--- src/rtl/lsu_pkg.sv ---
// lsu_pkg: RV32I width codes, FSM state encoding and request-decode helpers
// shared by the load/store unit. Used with the LSU_MISALIGN_TRAP_EN build option.
package lsu_pkg;

  localparam logic [2:0] F3_B  = 3'b000;
  localparam logic [2:0] F3_H  = 3'b001;
  localparam logic [2:0] F3_W  = 3'b010;
  localparam logic [2:0] F3_BU = 3'b100;
  localparam logic [2:0] F3_HU = 3'b101;

  typedef enum logic [1:0] {
    S_IDLE = 2'd0,
    S_RD   = 2'd1,
    S_WR   = 2'd2,
    S_RESP = 2'd3
  } state_e;

  // Width codes that have no meaning for the given direction.
  function automatic logic funct3_illegal(input logic we, input logic [2:0] funct3);
    if (we) return !(funct3 inside {F3_B, F3_H, F3_W});
    return !(funct3 inside {F3_B, F3_H, F3_W, F3_BU, F3_HU});
  endfunction

  // Address bits below the access size are non-zero.
  function automatic logic misaligned(input logic [2:0] funct3, input logic [1:0] addr_lo);
    logic m;
    case (funct3[1:0])
      2'b01:   m = addr_lo[0];
      2'b10:   m = |addr_lo;
      default: m = 1'b0;
    endcase
    return m;
  endfunction

  // Stores narrower than a word need the old word read before writing.
  function automatic logic needs_merge(input logic we, input logic [2:0] funct3);
    return we && (funct3 != F3_W);
  endfunction

endpackage

--- src/rtl/lsu_mem_ctrl_if.sv ---
// lsu_mem_ctrl_if: core-side request/response channel of the load/store unit.
// master = core, slave = lsu_mem_ctrl.
interface lsu_mem_ctrl_if;

  logic        req_valid;
  logic        req_ready;
  logic        req_we;
  logic [2:0]  req_funct3;
  logic [31:0] req_addr;
  logic [31:0] req_wdata;

  logic        resp_valid;
  logic [31:0] resp_rdata;
  logic        resp_err;

  modport master (
    output req_valid, req_we, req_funct3, req_addr, req_wdata,
    input  req_ready, resp_valid, resp_rdata, resp_err
  );

  modport slave (
    input  req_valid, req_we, req_funct3, req_addr, req_wdata,
    output req_ready, resp_valid, resp_rdata, resp_err
  );

endinterface

--- src/rtl/lsu_byte_lane.sv ---
// lsu_byte_lane: combinational lane logic -- extracts and extends load data
// from a memory word, and merges byte/halfword store data into a memory word.
module lsu_byte_lane
  import lsu_pkg::*;
(
  input  logic [2:0]  funct3,
  input  logic [1:0]  addr_lo,
  input  logic [31:0] word,
  input  logic [31:0] wdata,
  output logic [31:0] load_data,
  output logic [31:0] store_word
);

  logic [7:0]  byte_sel;
  logic [15:0] half_sel;

  assign byte_sel = word[{addr_lo, 3'b000} +: 8];
  // Halfword lane uses addr[1] only, so an odd halfword address is force-aligned.
  assign half_sel = addr_lo[1] ? word[31:16] : word[15:0];

  always_comb begin
    // NOTE: every output gets a default first so no path through the case infers a latch.
    load_data = word;
    case (funct3)
      F3_B:    load_data = {{24{byte_sel[7]}}, byte_sel};
      F3_BU:   load_data = {24'd0, byte_sel};
      F3_H:    load_data = {{16{half_sel[15]}}, half_sel};
      F3_HU:   load_data = {16'd0, half_sel};
      default: load_data = word;
    endcase
  end

  always_comb begin
    store_word = word;
    case (funct3)
      F3_B:    store_word[{addr_lo, 3'b000} +: 8] = wdata[7:0];
      F3_H: begin
        if (addr_lo[1]) store_word[31:16] = wdata[15:0];
        else            store_word[15:0]  = wdata[15:0];
      end
      default: store_word = wdata;
    endcase
  end

endmodule

--- src/rtl/lsu_mem_ctrl.sv ---
// lsu_mem_ctrl: single-outstanding RV32I load/store controller in front of a
// word-wide data memory. Build option: LSU_MISALIGN_TRAP_EN traps misaligned accesses.
module lsu_mem_ctrl
  import lsu_pkg::*;
(
  input  logic         CLK,
  input  logic         rst,
  lsu_mem_ctrl_if.slave bus,
  output logic         mem_WE,
  output logic [31:0]  mem_A,
  output logic [31:0]  mem_WD,
  input  logic [31:0]  mem_RD
);

  state_e      state;
  state_e      state_nxt;

  logic        ready;
  logic        accept;
  logic        req_err;

  logic        we_q;
  logic [2:0]  funct3_q;
  logic [1:0]  addr_lo_q;
  logic [31:0] wdata_q;

  logic [31:0] load_data;
  logic [31:0] store_word;

  assign accept = bus.req_valid && ready;

`ifdef LSU_MISALIGN_TRAP_EN
  assign req_err = funct3_illegal(bus.req_we, bus.req_funct3)
                 | misaligned(bus.req_funct3, bus.req_addr[1:0]);
`else
  assign req_err = funct3_illegal(bus.req_we, bus.req_funct3);
`endif

  lsu_byte_lane u_byte_lane (
    .funct3     (funct3_q),
    .addr_lo    (addr_lo_q),
    .word       (mem_RD),
    .wdata      (wdata_q),
    .load_data  (load_data),
    .store_word (store_word)
  );

  always_ff @(posedge CLK or negedge rst) begin
    if (!rst) state <= S_IDLE;
    else      state <= state_nxt;
  end

  // Handshake and write strobe are pure state decodes, so an asynchronous
  // reset in WR removes mem_WE without waiting for a clock edge.
  always_comb begin
    state_nxt      = state;
    ready          = 1'b0;
    bus.resp_valid = 1'b0;
    mem_WE         = 1'b0;
    case (state)
      S_IDLE: begin
        ready = 1'b1;
        if (bus.req_valid) begin
          if (req_err)                                    state_nxt = S_RESP;
          else if (needs_merge(bus.req_we, bus.req_funct3) || !bus.req_we)
                                                          state_nxt = S_RD;
          else                                            state_nxt = S_WR;
        end
      end
      S_RD:    state_nxt = we_q ? S_WR : S_RESP;
      S_WR: begin
        mem_WE    = 1'b1;
        state_nxt = S_RESP;
      end
      S_RESP: begin
        bus.resp_valid = 1'b1;
        state_nxt      = S_IDLE;
      end
      default: state_nxt = S_IDLE;
    endcase
  end

  assign bus.req_ready = ready;

  always_ff @(posedge CLK or negedge rst) begin
    if (!rst) begin
      we_q           <= 1'b0;
      funct3_q       <= 3'd0;
      addr_lo_q      <= 2'd0;
      wdata_q        <= 32'd0;
      mem_A          <= 32'd0;
      mem_WD         <= 32'd0;
      bus.resp_rdata <= 32'd0;
      bus.resp_err   <= 1'b0;
    end else begin
      // NOTE: non-blocking assignments so every register samples pre-edge values.
      case (state)
        S_IDLE: begin
          if (accept) begin
            we_q      <= bus.req_we;
            funct3_q  <= bus.req_funct3;
            addr_lo_q <= bus.req_addr[1:0];
            wdata_q   <= bus.req_wdata;
            if (req_err) begin
              bus.resp_err   <= 1'b1;
              bus.resp_rdata <= 32'd0;
            end else begin
              mem_A <= {2'b00, bus.req_addr[31:2]};
              if (bus.req_we && !needs_merge(bus.req_we, bus.req_funct3))
                mem_WD <= bus.req_wdata;
            end
          end
        end
        S_RD: begin
          if (we_q) begin
            mem_WD <= store_word;
          end else begin
            bus.resp_rdata <= load_data;
            bus.resp_err   <= 1'b0;
          end
        end
        S_WR: begin
          bus.resp_rdata <= 32'd0;
          bus.resp_err   <= 1'b0;
        end
        default: ;
      endcase
    end
  end

  // The write strobe and the completion pulse never stretch beyond one cycle.
  a_we_single: assert property (@(posedge CLK) disable iff (!rst) mem_WE |=> !mem_WE);
  a_resp_single: assert property (@(posedge CLK) disable iff (!rst) bus.resp_valid |=> !bus.resp_valid);

endmodule

--- src/flat_wrapper.sv ---
// flat-port wrapper written by rule: the top's interface ports become plain ports
module lsu_mem_ctrl_flat import lsu_pkg::*;
  (CLK, rst, mem_WE, mem_A, mem_WD, mem_RD, bus_req_valid, bus_req_we, bus_req_funct3, bus_req_addr, bus_req_wdata, bus_req_ready, bus_resp_valid, bus_resp_rdata, bus_resp_err);
  lsu_mem_ctrl_if bus_i ();
  input  logic CLK;
  input  logic rst;
  output logic mem_WE;
  output logic [31:0] mem_A;
  output logic [31:0] mem_WD;
  input  logic [31:0] mem_RD;
  input wire logic [$bits(bus_i.req_valid)-1:0] bus_req_valid;
  input wire logic [$bits(bus_i.req_we)-1:0] bus_req_we;
  input wire logic [$bits(bus_i.req_funct3)-1:0] bus_req_funct3;
  input wire logic [$bits(bus_i.req_addr)-1:0] bus_req_addr;
  input wire logic [$bits(bus_i.req_wdata)-1:0] bus_req_wdata;
  output wire logic [$bits(bus_i.req_ready)-1:0] bus_req_ready;
  output wire logic [$bits(bus_i.resp_valid)-1:0] bus_resp_valid;
  output wire logic [$bits(bus_i.resp_rdata)-1:0] bus_resp_rdata;
  output wire logic [$bits(bus_i.resp_err)-1:0] bus_resp_err;
  assign bus_i.req_valid = bus_req_valid;
  assign bus_i.req_we = bus_req_we;
  assign bus_i.req_funct3 = bus_req_funct3;
  assign bus_i.req_addr = bus_req_addr;
  assign bus_i.req_wdata = bus_req_wdata;
  assign bus_req_ready = bus_i.req_ready;
  assign bus_resp_valid = bus_i.resp_valid;
  assign bus_resp_rdata = bus_i.resp_rdata;
  assign bus_resp_err = bus_i.resp_err;
  lsu_mem_ctrl u_core (.CLK(CLK), .rst(rst), .bus(bus_i), .mem_WE(mem_WE), .mem_A(mem_A), .mem_WD(mem_WD), .mem_RD(mem_RD));
endmodule
--- config.mk ---
export PLATFORM = ihp-sg13g2
export DESIGN_NAME = lsu_mem_ctrl_flat
export DESIGN_NICKNAME = d
export VERILOG_FILES = /design/src/rtl/lsu_pkg.sv /design/src/rtl/lsu_mem_ctrl_if.sv /design/src/rtl/lsu_byte_lane.sv /design/src/rtl/lsu_mem_ctrl.sv /design/src/flat_wrapper.sv
export SDC_FILE = /design/constraint.sdc
export NUM_CORES = 1
export LEC_CHECK = 0
export BUFFER_PORTS_ARGS = -buffer_cell sg13g2_buf_1
export CAP_MARGIN = 20
export CORE_MARGIN = 35
export CORE_UTILIZATION = 34
export DETAILED_ROUTE_END_ITERATION = 7
export SYNTH_ARGS = -nofsm -noshare
export SYNTH_HDL_FRONTEND = slang
export SYNTH_SLANG_ARGS = --single-unit
--- constraint.sdc ---
create_clock -name CLK -period 1.2 [get_ports CLK]
set_clock_uncertainty 0.2 [all_clocks]
set_input_delay 0.12 -clock CLK [delete_from_list [all_inputs] [get_ports CLK]]
set_output_delay 0.12 -clock CLK [all_outputs]
set_load 0.02 [all_outputs]
# Yosys cells after proc, flatten, opt, wreduce, memory -nomap -nowiden
# Cells that the tools add are included.
classes:
  bitwise: 1
  eq_ne: 18
  shift: 3
  n_mux: 30
  add_sub_neg: 1
  reduce_logical: 19
ops:
  columns: ["op", "n"]
  rows:
  - ["32-bit 2-to-1 mux", 7]
  - ["32-bit case mux with 2 select lines", 2]
  - ["32-bit case mux with 4 select lines", 1]
  - ["32-bit case mux with 3 select lines", 1]
  - ["16-bit 2-to-1 mux", 3]
  - ["32-bit bitwise mux", 1]
  - ["8-bit by 7-bit variable shift with 32-bit output (first input constant)", 1]
  - ["32-bit by 6-bit indexed part select with 8-bit output", 1]
  - ["8-bit by 7-bit indexed part select with 32-bit output", 1]
  - ["3-bit equality test (second input constant)", 4]
  - ["1-bit 2-to-1 mux", 10]
  - ["2-bit by 1-bit != test with 1-bit output (second input constant)", 4]
  - ["2-bit case mux with 4 select lines", 1]
  - ["5-bit negator with 7-bit output", 1]
  - ["3-bit by 1-bit equality test with 1-bit output (second input constant)", 2]
  - ["3-bit logical NOT", 2]
  - ["2-bit 2-to-1 mux", 3]
  - ["2-bit != test (second input constant)", 3]
  - ["3-bit nonzero test", 2]
  - ["5-bit AND reduction", 1]
  - ["5-bit nonzero test", 1]
  - ["2-bit equality test (second input constant)", 2]
  - ["1-bit logical NOT", 4]
  - ["4-bit AND reduction", 1]
  - ["other kinds (11)", 13]
word_totals:
  input_bits: 103
  wordCells: 81
  out_inout_bits: 100
  reg_bits: 135

# Longest topological paths before layout
# Gate-level depths: netlist of the first run.
depth:
  ltp_word: 8
  mapped_depth: 9
  ltp_nobuf: 5

# Hierarchy
# Synthesis of the first run repeated with hierarchy kept, for this count alone.
hier_totals:
  hier_cells: 645
  hier_area_um2: 12786.7
modules_own_cells:
  columns: ["mod", "cells_each", "area_per_inst_um2", "n_inst", "seq_area_each_um2"]
  rows:
  - ["lsu_mem_ctrl", 419, 10423.7, 1, 6613.5]
  - ["lsu_byte_lane", 226, 2363.0, 1, 0.0]

# Worst setup path after synthesis of the first run
# Ideal clock, no wire load.
synth_path:
  path_type: "register -> register"
  from: "register u_core.state[0]"
  to: "register u_core.wdata_q[1]"
  setup_slack_ns: -0.138
  t_arrival_ns: 1.016
  required_ns: 0.878
  synth_period_minus_slack_ns: 1.338
  path_stages_with_launch: 8
  n_path_buf: 4
  setup_time_ns: 0.122
  path_cell_list: "dfrbpq_1 -> buf_8 -> nor2_2 -> and2_1 -> buf_1 -> buf_4 -> buf_2 -> mux2_1"
synth_between:
  elab_chain_len: 4
synth_lines:
  columns: ["item", "line_no", "text"]
  rows:
  - ["start: declaration", "lsu_mem_ctrl.sv:15", "state_e state;"]
  - ["start signal: assignment", "lsu_mem_ctrl.sv:50", "else state <= state_nxt;"]
  - ["2-bit logical NOT", "lsu_mem_ctrl.sv:60", "case (state)"]
  - ["1-bit 2-to-1 mux", "lsu_mem_ctrl.sv:60", null]
  - ["net bus_req_ready", "flat_wrapper.sv:16", "output wire logic [$bits(bus_i.req_ready)-1:0] bus_req_ready;"]
  - ["1-bit logical AND", "lsu_mem_ctrl.sv:30", "assign accept = bus.req_valid && ready;"]
  - ["2-bit AND reduction (no line)", null, null]
  - ["end signal: assignment", "lsu_mem_ctrl.sv:103", "wdata_q <= bus.req_wdata;"]
  - ["end: declaration", "lsu_mem_ctrl.sv:25", "logic [31:0] wdata_q;"]
# The timed path passes the listed nets, and every way through them passes these cells.
# A chain may end at the register's enable or synchronous reset.

# Worst setup path in the final report of the first run
layout_path:
  from: "register u_core.addr_lo_q[0]"
  to: "register u_core.mem_WD[10]"
layout_between:
  elab_chain_len: 6
  elab_cells_between_ends: 7
  cone_classes: "add/sub (1); shift (2); mux (4)"
layout_lines:
  columns: ["item", "line_no", "text"]
  rows:
  - ["start: declaration", "lsu_mem_ctrl.sv:24", "logic [1:0] addr_lo_q;"]
  - ["start signal: assignment", "lsu_mem_ctrl.sv:102", "addr_lo_q <= bus.req_addr[1:0];"]
  - ["5-bit negator with 7-bit output (*)", "lsu_byte_lane.sv:36", "F3_B: store_word[{addr_lo, 3'b000} +: 8] = wdata[7:0];"]
  - ["8-bit by 7-bit indexed part select with 32-bit output or 8-bit by 7-bit variable shift with 32-bit output (tied branches)", "lsu_byte_lane.sv:36", null]
  - ["32-bit bitwise mux (*)", "lsu_byte_lane.sv:36", null]
  - ["32-bit case mux with 2 select lines (*)", "lsu_byte_lane.sv:35", "case (funct3)"]
  - ["32-bit 2-to-1 mux (*)", "lsu_mem_ctrl.sv:115", "if (we_q) begin"]
  - ["32-bit case mux with 2 select lines (*)", "lsu_mem_ctrl.sv:97", "case (state)"]
  - ["end signal: assignment", "lsu_mem_ctrl.sv:110", "mem_WD <= bus.req_wdata;"]
  - ["end signal: assignment", "lsu_mem_ctrl.sv:116", "mem_WD <= store_word;"]
  - ["end: declaration", "lsu_mem_ctrl.sv:11", "output logic [31:0] mem_WD,"]
# Mark *: on every way between the ends. The rest lies on a longest branch, timed or not. The select of a mux whose other input is x is not followed.

==> results of run 1 <==
[state kept, by name (all words and copies together), names as in the netlist]
| name | cells |
|---|---|
| u_core.we_q | 1 |
| u_core.mem_WD | 32 |
| u_core.state | 2 |
| u_core.addr_lo_q | 2 |
| u_core.funct3_q | 3 |
| u_core.mem_A | 30 |
| u_core.bus.resp_err | 1 |
| u_core.wdata_q | 32 |
| u_core.bus.resp_rdata | 32 |
[layout by cell type, fill, tap and decap left out, drive strengths merged]
master,n
nand3b,2
nor4,2
a21oi,32
nor2b,14
dfrbpq,135
and2,11
nor3,3
dlygate4sd3,103
o21ai,85
or2,1
mux2,79
nand2,84
a22oi,19
and3,2
a221oi,38
tielo,2
buf,448
a21o,40
nor2,21
nand2b,6
nand3,1
inv,34
[power by group]
part           internal, mW  switching, mW
sequential             9.10          0.958
clock                  3.96           1.69
combinational          4.69           4.83
total                  17.8           7.48
[stage by stage]
stage                     TNS (ps)  power [mW]  setup WS (ps)
after floorplan              -3260        14.6          -81.4
after global placement      -12050        17.6           -196
after detailed placement    -14490        17.7           -231
after CTS                    -7310        25.0           -181
after global routing        -13620        26.4           -247
final                        -8260        25.2           -190
[tightest hold or removal path: stages]
cell	delay, ps
buf_1	60
nor2_1	40
and3_1	100
buf_1	70
o21ai_1	90
a21oi_1	60
[layer usage]
metal	part of all wire [%]	global-route usage, %	vias to the layer above	routed length [um]
Metal5	0.049	0	-	20
Metal4	3.3	0.0249	4	1360
Metal3	45	12.7	209	18300
Metal2	52	19.1	3325	21100
Metal1	-	-	3468	-
[repair_timing]
item                                    in CTS  in global routing
hold endpoints to repair                   131                  0
hold buffers                               103                  0
endpoints found under the setup margin     117                117
pin swaps                                  102                 26
resized for setup                          124                 21
setup buffers                               31                 13
[kinds of logic after synthesis]
family	after synthesis	share of synthesized area, %
AOI/OAI and AO/OA	214	19.1
buffers and inverters	82	5.40
DFF	135	53.9
muxes	79	11.7
other	1	0.0592
and+or+nand+nor	147	9.85
[worst max path at each step]
stage	to	from	depth (start not counted)
3_5_place_dp	u_core.bus.resp_rdata[5]$_DFFE_PN0P_	u_core.addr_lo_q[0]$_DFFE_PN0P_	5
2_1_floorplan	u_core.mem_WD[24]$_DFFE_PN0P_	u_core.funct3_q[1]$_DFFE_PN0P_	7
5_1_grt	u_core.bus.resp_rdata[6]$_DFFE_PN0P_	u_core.addr_lo_q[0]$_DFFE_PN0P_	5
6_report	u_core.mem_WD[10]$_DFFE_PN0P_	u_core.addr_lo_q[0]$_DFFE_PN0P_	9
3_3_place_gp	u_core.bus.resp_rdata[5]$_DFFE_PN0P_	u_core.addr_lo_q[0]$_DFFE_PN0P_	5
4_1_cts	u_core.bus.resp_rdata[6]$_DFFE_PN0P_	u_core.addr_lo_q[0]$_DFFE_PN0P_	5
[layout make-up]
cell class	count	share of cell area, %
flip-flops and latches	135	34.0
inverters	27	0.773
tie cells	2	0.0745
clock buffers	49	7.72
repair buffers	502	30.5
clock inverters	7	0.195
multi-input cells	440	26.8
[synth_stat cells]
library cell / count
dfrbpq_1: 135
o21ai_1: 85
nand2_1: 83
mux2_1: 79
a21o_1: 40
a221oi_1: 38
a21oi_1: 30
inv_1: 26
buf_1: 25
buf_2: 24
a22oi_1: 19
nor2_1: 19
nor2b_1: 12
and2_1: 11
nand2b_1: 6
buf_4: 3
buf_8: 3
a21oi_2: 2
and3_1: 2
nand3b_1: 2
nor2_2: 2
nor2b_2: 2
nor3_1: 2
nor4_2: 2
inv_2: 1
nand2_2: 1
nand3_1: 1
nor3_2: 1
or2_1: 1
tielo: 1
==> impl_metrics.json, run 1 <==
{
  "synth_cells": 658,
  "nFillCells": 1809,
  "ant_nets": 0,
  "p_per_area_mw_per_mm2": 1300,
  "io_pins": 203,
  "synth_warnings": 1,
  "rr_endpoint": "u_core.mem_WD[10]$_DFFE_PN0P_",
  "min_period_ps": 1390,
  "slew_violations": 0,
  "regArea_sq_mm": 0.00663,
  "globalplace.congestion": 0.569,
  "dp_hpwl_mm": 31.5,
  "multi_input_area_sq_mm": 0.00522,
  "ys_ff_latch": 135,
  "crit_path_start_kind": "register",
  "grt_overflow": 0,
  "synth_area_leaders": "dfrbpq_1, mux2_1, o21ai_1, nand2_1, a221oi_1",
  "yosysSeqAreaShare_pct": 53.9,
  "grt.total_usage_pct": 7.79,
  "fmax_ghz": 0.719,
  "core_area_sq_mm": 0.0351,
  "post-route-util_pct": 55.5,
  "final_cell_count_no_fill": 1162,
  "worst_slack_ps": -190,
  "drt-pass1-iter-count": 5,
  "nNetsFinal": 1260,
  "ff2ff_setup_slack_ps": -190,
  "num_rows": 49,
  "worst-setup-path-type": "register to register",
  "hold_violations": 0,
  "grt_pass1_wl_mm": 58.8,
  "cts_buffer_depth": 3,
  "postLayoutCellArea_sq_mm": 0.0195,
  "drtIter0Drc": 415,
  "cp_max_fo": 8,
  "ys_types": 30,
  "tightest_slew_ps": 300,
  "crit_chain": "buf_2 -> buf_2 -> nor2_2 -> buf_2 -> nor2_2 -> nor2_2 -> buf_1 -> a221oi_1 -> o21ai_1",
  "synth_top_cell_by_area": "dfrbpq_1",
  "critical_path.max_stage_delay_ps": 210,
  "worstPathRequired_ps": 1250,
  "die_width_um": 260,
  "worstSetupEndpointType": "register",
  "grt_antenna_before_repair": 0,
  "die_h_um": 260,
  "die_area_sq_mm": 0.0676,
  "dpl_cell_area_sq_mm": 0.0149,
  "cts_root_buf": "buf_8",
  "drv_cap": 0,
  "start_util_pct": 34.9,
  "fanout_violations": 1,
  "rsz0062_at_grt": "true",
  "violations": "fanout limit, setup timing",
  "syn_area_sq_mm": 0.0123,
  "synthToLayoutAreaGrowth_pct": 58.9,
  "syn_avg_cell_area_sq_um": 18.6,
  "routed_wl_mm": 40.8,
  "path_delay_family": "buffers and inverters",
  "cts_max_level": 5,
  "port-buffer-count": 200,
  "setup-violations-final": 96,
  "drive_above_1_share_pct": 20.3,
  "drc_errors": 0,
  "status": "finished, violations left",
  "numCtsBuffers": 49,
  "path_clk_slew_ps": 30,
  "cts_tree": "built",
  "nWellTaps": 0,
  "hp-start": "bus_req_funct3[0]",
  "vias": 7006,
  "clk_latency_ps": 380,
  "viasPerCell": 6.03,
  "crit_arrival_ps": 1440,
  "grt_start_max_net_pins": 17,
  "cts.sinks": 135,
  "hold_slack_ps": 7.09,
  "insertedDiodeCount": 0,
  "cp_num_buf_inv": 4,
  "place_inst": 963,
  "p_leak_nw": 1170,
  "worstHoldPathCells": 6,
  "layout_worst_path_cycle_share_pct": 116,
  "synth_top_cell_area_share_pct": 53.9,
  "r2r_cells": 9,
  "regToRegStartpoint": "u_core.addr_lo_q[0]$_DFFE_PN0P_",
  "min_path_type": "input pin to register",
  "peakVddDrop_mv": 27.9,
  "slew_headroom_pct": 88.0,
  "hold_end": "u_core.state[1]$_DFFE_PN0P_",
  "cp_slowest_cell": "dfrbpq_2",
  "grt_pass1_vias": 7255,
  "wl_per_cell_um": 35.1
}
Note: power is estimated with default switching activity, not from simulation.
==> run 2: changes to the inputs <==
--- a/config.mk
+++ b/config.mk
@@ -7,6 +7,7 @@
 export LEC_CHECK = 0
 export BUFFER_PORTS_ARGS = -buffer_cell sg13g2_buf_1
 export CAP_MARGIN = 20
+export CORE_ASPECT_RATIO = 0.6
 export CORE_MARGIN = 35
 export CORE_UTILIZATION = 34
 export DETAILED_ROUTE_END_ITERATION = 7
==> run 2 against run 1 <==
The flow still finishes with violations (fanout limit, setup timing); maximum frequency rose by 0.48%; hold slack improved by 41 ps; via count fell by 4.7%; clock power barely moved; first-iteration DRC count fell by 24%; count of clock-buffer cells in the layout did not move; power rose by 1.7%; critical path depth fell by 2; global-route usage fell by 0.32 points; register-to-register slack barely moved; flip-flop and latch count did not move; critical endpoint is now u_core.mem_WD[30]$_DFFE_PN0P_; largest cell class unchanged.
==> impl_metrics.json, run 2 (same netlist as run 1, synthesis figures left out) <==
{
  "ff2ff_setup_slack_ps": -180,
  "top_regs": "u_core.bus.resp_rdata: 32 flops, u_core.mem_WD: 32 flops, u_core.wdata_q: 32 flops",
  "slew_headroom_pct": 89.7,
  "wl_per_cell_um": 34.3,
  "layout_worst_path_cycle_share_pct": 115,
  "p_comb_share_pct": 38.7,
  "status": "finished, violations left",
  "hold_violations": 0,
  "cp_num_buf_inv": 2,
  "final_cell_count_no_fill": 1175,
  "dpl_cell_area_sq_mm": 0.0151,
  "post-route-util_pct": 56.3,
  "worst_slack_ps": -184,
  "peakVddDrop_mv": 14.1,
  "tightest_slew_ps": 257,
  "cp_slowest_cell": "a221oi_1",
  "fanout_violations": 1,
  "globalplace.congestion": 0.569,
  "p_per_area_mw_per_mm2": 1300,
  "p_leak_nw": 1150,
  "grt_overflow": 0,
  "nWellTaps": 0,
  "min_path_type": "input pin to register",
  "die_area_sq_mm": 0.0684,
  "cts_max_level": 5,
  "die_width_um": 315,
  "grt_antenna_before_repair": 0,
  "busiest_layer": "Metal2",
  "gr-usage-metal2_pct": 16.3,
  "mostFrequentLayoutCells": "buf_1, dfrbpq_1, dlygate4sd3_1, o21ai_1, buf_8",
  "cts_tree": "built",
  "viasPerCell": 5.68,
  "dp_hpwl_mm": 31.8,
  "nNetsFinal": 1273,
  "worst-setup-path-type": "register to register",
  "clk_latency_ps": 370,
  "p_int_mw": 18.1,
  "vias": 6677,
  "grtUsagemetal3_pct": 13.7,
  "drt-pass1-iter-count": 4,
  "ant_nets": 0,
  "regToRegStartpoint": "u_core.funct3_q[2]$_DFFE_PN0P_",
  "final_common_cell": "buf_1",
  "min_period_ps": 1380,
  "port-buffer-count": 200,
  "cp.depth": 7,
  "synthToLayoutAreaGrowth_pct": 61.5,
  "crit_arrival_ps": 1440,
  "cts_root_buf": "buf_8",
  "violations": "fanout limit, setup timing",
  "switching_share_pct": 29.5,
  "path_delay_family": "compound AO/OA/AOI/OAI gates",
  "io_pins": 203,
  "critical_path.max_stage_delay_ps": 220,
  "grt_start_max_net_pins": 17,
  "crit_path_start_kind": "register",
  "drtIter0Drc": 314,
  "r2r_cells": 7,
  "rsz0062_at_grt": "true",
  "cts.sinks": 135,
  "worstPathRequired_ps": 1260,
  "cp_max_fo": 7,
  "fmax_ghz": 0.723,
  "metal4_length_um": 901,
  "num_rows": 38,
  "slew_violations": 0,
  "rr_endpoint": "u_core.mem_WD[30]$_DFFE_PN0P_",
  "nFillCells": 1861,
  "numCtsBuffers": 49,
  "drc_errors": 0,
  "cts_buffer_depth": 3,
  "grt_pass1_wl_mm": 56.8,
  "start_util_pct": 34.9,
  "switchingPower_mw": 7.56,
  "grt.total_usage_pct": 7.47,
  "setup-violations-final": 98,
  "insertedDiodeCount": 0,
  "place_inst": 975,
  "p_clk_share_pct": 22.1,
  "path_clk_slew_ps": 30,
  "seqPwrFrac_pct": 39.2,
  "grt_pass1_vias": 7260,
  "crit_end": "u_core.mem_WD[30]$_DFFE_PN0P_",
  "worstSetupEndpointType": "register",
  "drv_cap": 0,
  "postLayoutCellArea_sq_mm": 0.0198,
  "core_area_sq_mm": 0.0352,
  "grt_util_metal4_pct": 0.135,
  "die_h_um": 217,
  "routed_wl_mm": 40.3,
  "route.metal3.wl_mm": 20.0,
  "total_power_mw": 25.7,
  "crit_start": "u_core.funct3_q[2]$_DFFE_PN0P_",
  "crit_chain": "buf_2 -> nor2_2 -> buf_2 -> and2_2 -> a221oi_1 -> a221oi_1 -> a21o_1",
  "routedLengthmetal2_mm": 19.4,
  "drive_above_1_share_pct": 21.3
}
run 2: cell count changes in the layout (fill, tap and decap cells not counted), moves of 4 or more:
cell,delta
buf_16,+4
nand2_1,-6
buf_1,+9
nand2_2,+6
run 2: worst min path at each step:
stage / startpoint / to / slack (ps) / cells after the start
finish: bus_req_funct3[1] / u_core.state[1]$_DFFE_PN0P_ / 50 / 5
global route: bus_req_funct3[1] / u_core.state[1]$_DFFE_PN0P_ / 40 / 5
CTS: bus_req_funct3[1] / u_core.state[1]$_DFFE_PN0P_ / 3 / 5
detailed placement: u_core.mem_WD[16]$_DFFE_PN0P_ / u_core.mem_WD[16]$_DFFE_PN0P_ / 70 / 2
global placement: u_core.mem_WD[18]$_DFFE_PN0P_ / u_core.mem_WD[18]$_DFFE_PN0P_ / 70 / 2
floorplan: rst / u_core.addr_lo_q[0]$_DFFE_PN0P_ / 20 / 0
run 2: power groups by stage:
stage | Sequential, mW | Clock [mW] | Combinational, mW
final | 10.1 | 5.67 | 9.93
after global routing | 10.3 | 5.93 | 10.6
after CTS | 10.0 | 5.71 | 9.18
after detailed placement | 10.1 | 0 | 7.90
after global placement | 10.0 | 0 | 7.82
after floorplan | 10.6 | 0 | 4.08
run 2: tightest hold or removal path: stages:
cell and delay [ps]:
buf_1 110, and3_1 110, buf_1 70, o21ai_1 100, a21oi_1 70
run 2: what timing repair did:
action,4_1_cts,5_1_grt
endpoints found under the hold margin,166,0
hold buffers,103,0
endpoints found under the setup margin,110,130
pin swaps,65,45
gates cloned,0,0
setup buffers,33,13
resized for setup,85,64
run 2: routing by layer:
layer	part of all wire (%)	up-vias
Metal5	0	-
Metal3	50	141
Metal1	-	3492
Metal2	48	3044
Metal4	2.2	0
run 2: per-stage QoR:
stage / setup TNS, ps / hold WS (ps) / worst slack (ps)
5_1_grt: -14360 / 35.8 / -212
4_1_cts: -4850 / 2.66 / -142
3_3_place_gp: -11310 / 69.8 / -247
2_1_floorplan: -3260 / 17.0 / -81.4
6_report: -9520 / 47.7 / -184
3_5_place_dp: -13090 / 74.6 / -238
run 2: final cells by class:
cell class,count,area (sq um),share of cell area (%)
flip-flops and latches,135,6630,33.5
repair buffers,515,6200,31.3
multi-input cells,440,5270,26.6
clock buffers,49,1500,7.60
inverters,27,152,0.770
clock inverters,7,38.1,0.192
tie cells,2,14.5,0.0733
==> run 3: changes to the inputs <==
--- a/config.mk
+++ b/config.mk
@@ -5,6 +5,7 @@
 export SDC_FILE = /design/constraint.sdc
 export NUM_CORES = 1
 export LEC_CHECK = 0
+export ABC_CLOCK_PERIOD_IN_PS = 1300
 export BUFFER_PORTS_ARGS = -buffer_cell sg13g2_buf_1
 export CAP_MARGIN = 20
 export CORE_ASPECT_RATIO = 0.6
==> constraint.sdc (replaced) <==
create_clock -name CLK -period 1.3 [get_ports CLK]
set_clock_uncertainty 0.2 [all_clocks]
set_input_delay 0.13 -clock CLK [delete_from_list [all_inputs] [get_ports CLK]]
set_output_delay 0.13 -clock CLK [all_outputs]
set_load 0.02 [all_outputs]
==> run 3 against run 2 <==
The flow still finishes with violations (fanout limit, setup timing); hold slack worse by 0.94 ps; clock power is 7.8% lower; combinational power decreased by 19%; core utilization is 2.6 points lower; first-iteration DRC count up 19%; largest power group unchanged.
==> impl_metrics.json, run 3 (same netlist as run 1, synthesis figures left out) <==
{
  "setup-violations-final": 40,
  "fmax_ghz": 0.745,
  "synthToLayoutAreaGrowth_pct": 54.1,
  "cp_max_fo": 6,
  "nNetsFinal": 1243,
  "rsz0062_at_grt": "true",
  "drt-pass1-iter-count": 5,
  "nWellTaps": 0,
  "route.metal3.wl_mm": 19.8,
  "insertedDiodeCount": 0,
  "ff2ff_setup_slack_ps": -40,
  "metal4_length_um": 797,
  "crit_path_start_kind": "register",
  "layout_worst_path_cycle_share_pct": 103,
  "regToRegStartpoint": "u_core.state[0]$_DFFE_PN0P_",
  "p_leak_nw": 1190,
  "clk_latency_ps": 370,
  "die_width_um": 315,
  "worstPathRequired_ps": 1330,
  "drc_errors": 0,
  "vias": 6694,
  "num_rows": 38,
  "drv_cap": 0,
  "worstSetupEndpointType": "register",
  "postLayoutCellArea_sq_mm": 0.0189,
  "crit_arrival_ps": 1380,
  "routedLengthmetal2_mm": 19.8,
  "cts.sinks": 135,
  "grt_start_max_net_pins": 17,
  "ant_nets": 0,
  "final_common_cell": "buf_1",
  "violations": "fanout limit, setup timing",
  "slew_headroom_pct": 87.9,
  "dp_hpwl_mm": 32.3,
  "crit_start": "u_core.state[0]$_DFFE_PN0P_",
  "top_regs": "u_core.bus.resp_rdata: 32 flops, u_core.mem_WD: 32 flops, u_core.wdata_q: 32 flops",
  "worst_slack_ps": -42.8,
  "cts_root_buf": "buf_8",
  "status": "finished, violations left",
  "hold_violations": 0,
  "p_per_area_mw_per_mm2": 1190,
  "cts_tree": "built",
  "grt.total_usage_pct": 7.56,
  "slew_violations": 0,
  "grt_antenna_before_repair": 0,
  "port-buffer-count": 200,
  "drtIter0Drc": 375,
  "min_path_type": "input pin to register",
  "crit_end": "u_core.bus.resp_rdata[1]$_DFFE_PN0P_",
  "min_period_ps": 1340,
  "r2r_cells": 7,
  "cts_buffer_depth": 3,
  "drive_above_1_share_pct": 18.3,
  "peakVddDrop_mv": 21.9,
  "mostFrequentLayoutCells": "buf_1, dfrbpq_1, dlygate4sd3_1, o21ai_1, nand2_1",
  "die_area_sq_mm": 0.0684,
  "tightest_slew_ps": 304,
  "finalSetupTns_ps": -651,
  "io_pins": 203,
  "wl_per_cell_um": 35.3,
  "viasPerCell": 5.85,
  "grt_pass1_vias": 7304,
  "dpl_cell_area_sq_mm": 0.0151,
  "cts_max_level": 5,
  "die_h_um": 217,
  "grt_overflow": 0,
  "worst-setup-path-type": "register to register",
  "fanout_violations": 1,
  "start_util_pct": 34.9,
  "hold_slack_ps": 46.8,
  "numCtsBuffers": 49,
  "routed_wl_mm": 40.4,
  "path_clk_slew_ps": 30,
  "globalplace.congestion": 0.579,
  "rr_endpoint": "u_core.bus.resp_rdata[1]$_DFFE_PN0P_",
  "top_layer": "Metal5",
  "worstHoldPathCells": 6,
  "core_area_sq_mm": 0.0352,
  "grt_pass1_wl_mm": 58.0
}
[run 3: cell types whose count changed in the layout (fill, tap and decap cells not counted), moves of 15 or more]
cell and delta:
nand2_1 +15, a21oi_2 -16, a21oi_1 +16, buf_1 -29
buf_16 -15, nand2_2 -15
[run 3: repair_timing]
item	4_1_cts	5_1_grt
setup endpoints to repair	103	105
pin swaps	12	30
gates resized for setup	36	55
hold buffers	101	1
setup buffers	9	5
hold endpoints to repair	130	1
[run 3: critical path: stages (launching register included)]
cell	delay, ps
dfrbpq_2	200
nor2b_2	100
buf_2	90
a221oi_1	250
buf_8	160
buf_2	100
nand2_1	60
o21ai_1	40
[run 3: worst min path at each step]
| stage | from | endpoint | slack, ps |
|---|---|---|---|
| 2_1_floorplan | rst | u_core.addr_lo_q[0]$_DFFE_PN0P_ | 30 |
| 3_3_place_gp | u_core.mem_WD[18]$_DFFE_PN0P_ | u_core.mem_WD[18]$_DFFE_PN0P_ | 70 |
| 3_5_place_dp | u_core.mem_WD[18]$_DFFE_PN0P_ | u_core.mem_WD[18]$_DFFE_PN0P_ | 80 |
| 4_1_cts | bus_req_funct3[1] | u_core.state[0]$_DFFE_PN0P_ | 0.4 |
| 5_1_grt | bus_req_funct3[2] | u_core.state[0]$_DFFE_PN0P_ | 40 |
| 6_report | bus_req_funct3[2] | u_core.state[0]$_DFFE_PN0P_ | 50 |
[run 3: cell type report]
class                   count  area [sq um]
clock buffers              49          1500
clock inverters             7          38.1
fillers                  1913         16300
inverters                  27           149
multi-input cells         440          5100
flip-flops and latches    135          6630
tie cells                   2          14.5
repair buffers            485          5470
[run 3: where the power goes]
group / switching, mW / internal [mW]
sequential: 0.896 / 8.41
clock: 1.58 / 3.66
combinational: 4.25 / 3.75
[run 3: metal layers]
layer	global-route usage, %	vias up
Metal5	0	-
Metal4	0	4
Metal3	13.8	139
Metal2	16.6	3120
Metal1	-	3431
[run 3: stage by stage]
| stage | power, mW | util, % | instances | setup slack, ps |
|---|---|---|---|---|
| after global placement | 16.3 | 43.0 | 976 | -61.5 |
| after global routing | 23.6 | 53.7 | 1145 | -97.6 |
| after floorplan | 13.1 | - | 659 | -2.43 |
| final | 22.5 | 53.7 | 1145 | -42.8 |
| after detailed placement | 16.4 | 43.0 | 976 | -88.4 |
| after CTS | 22.2 | 52.7 | 1141 | -9.84 |
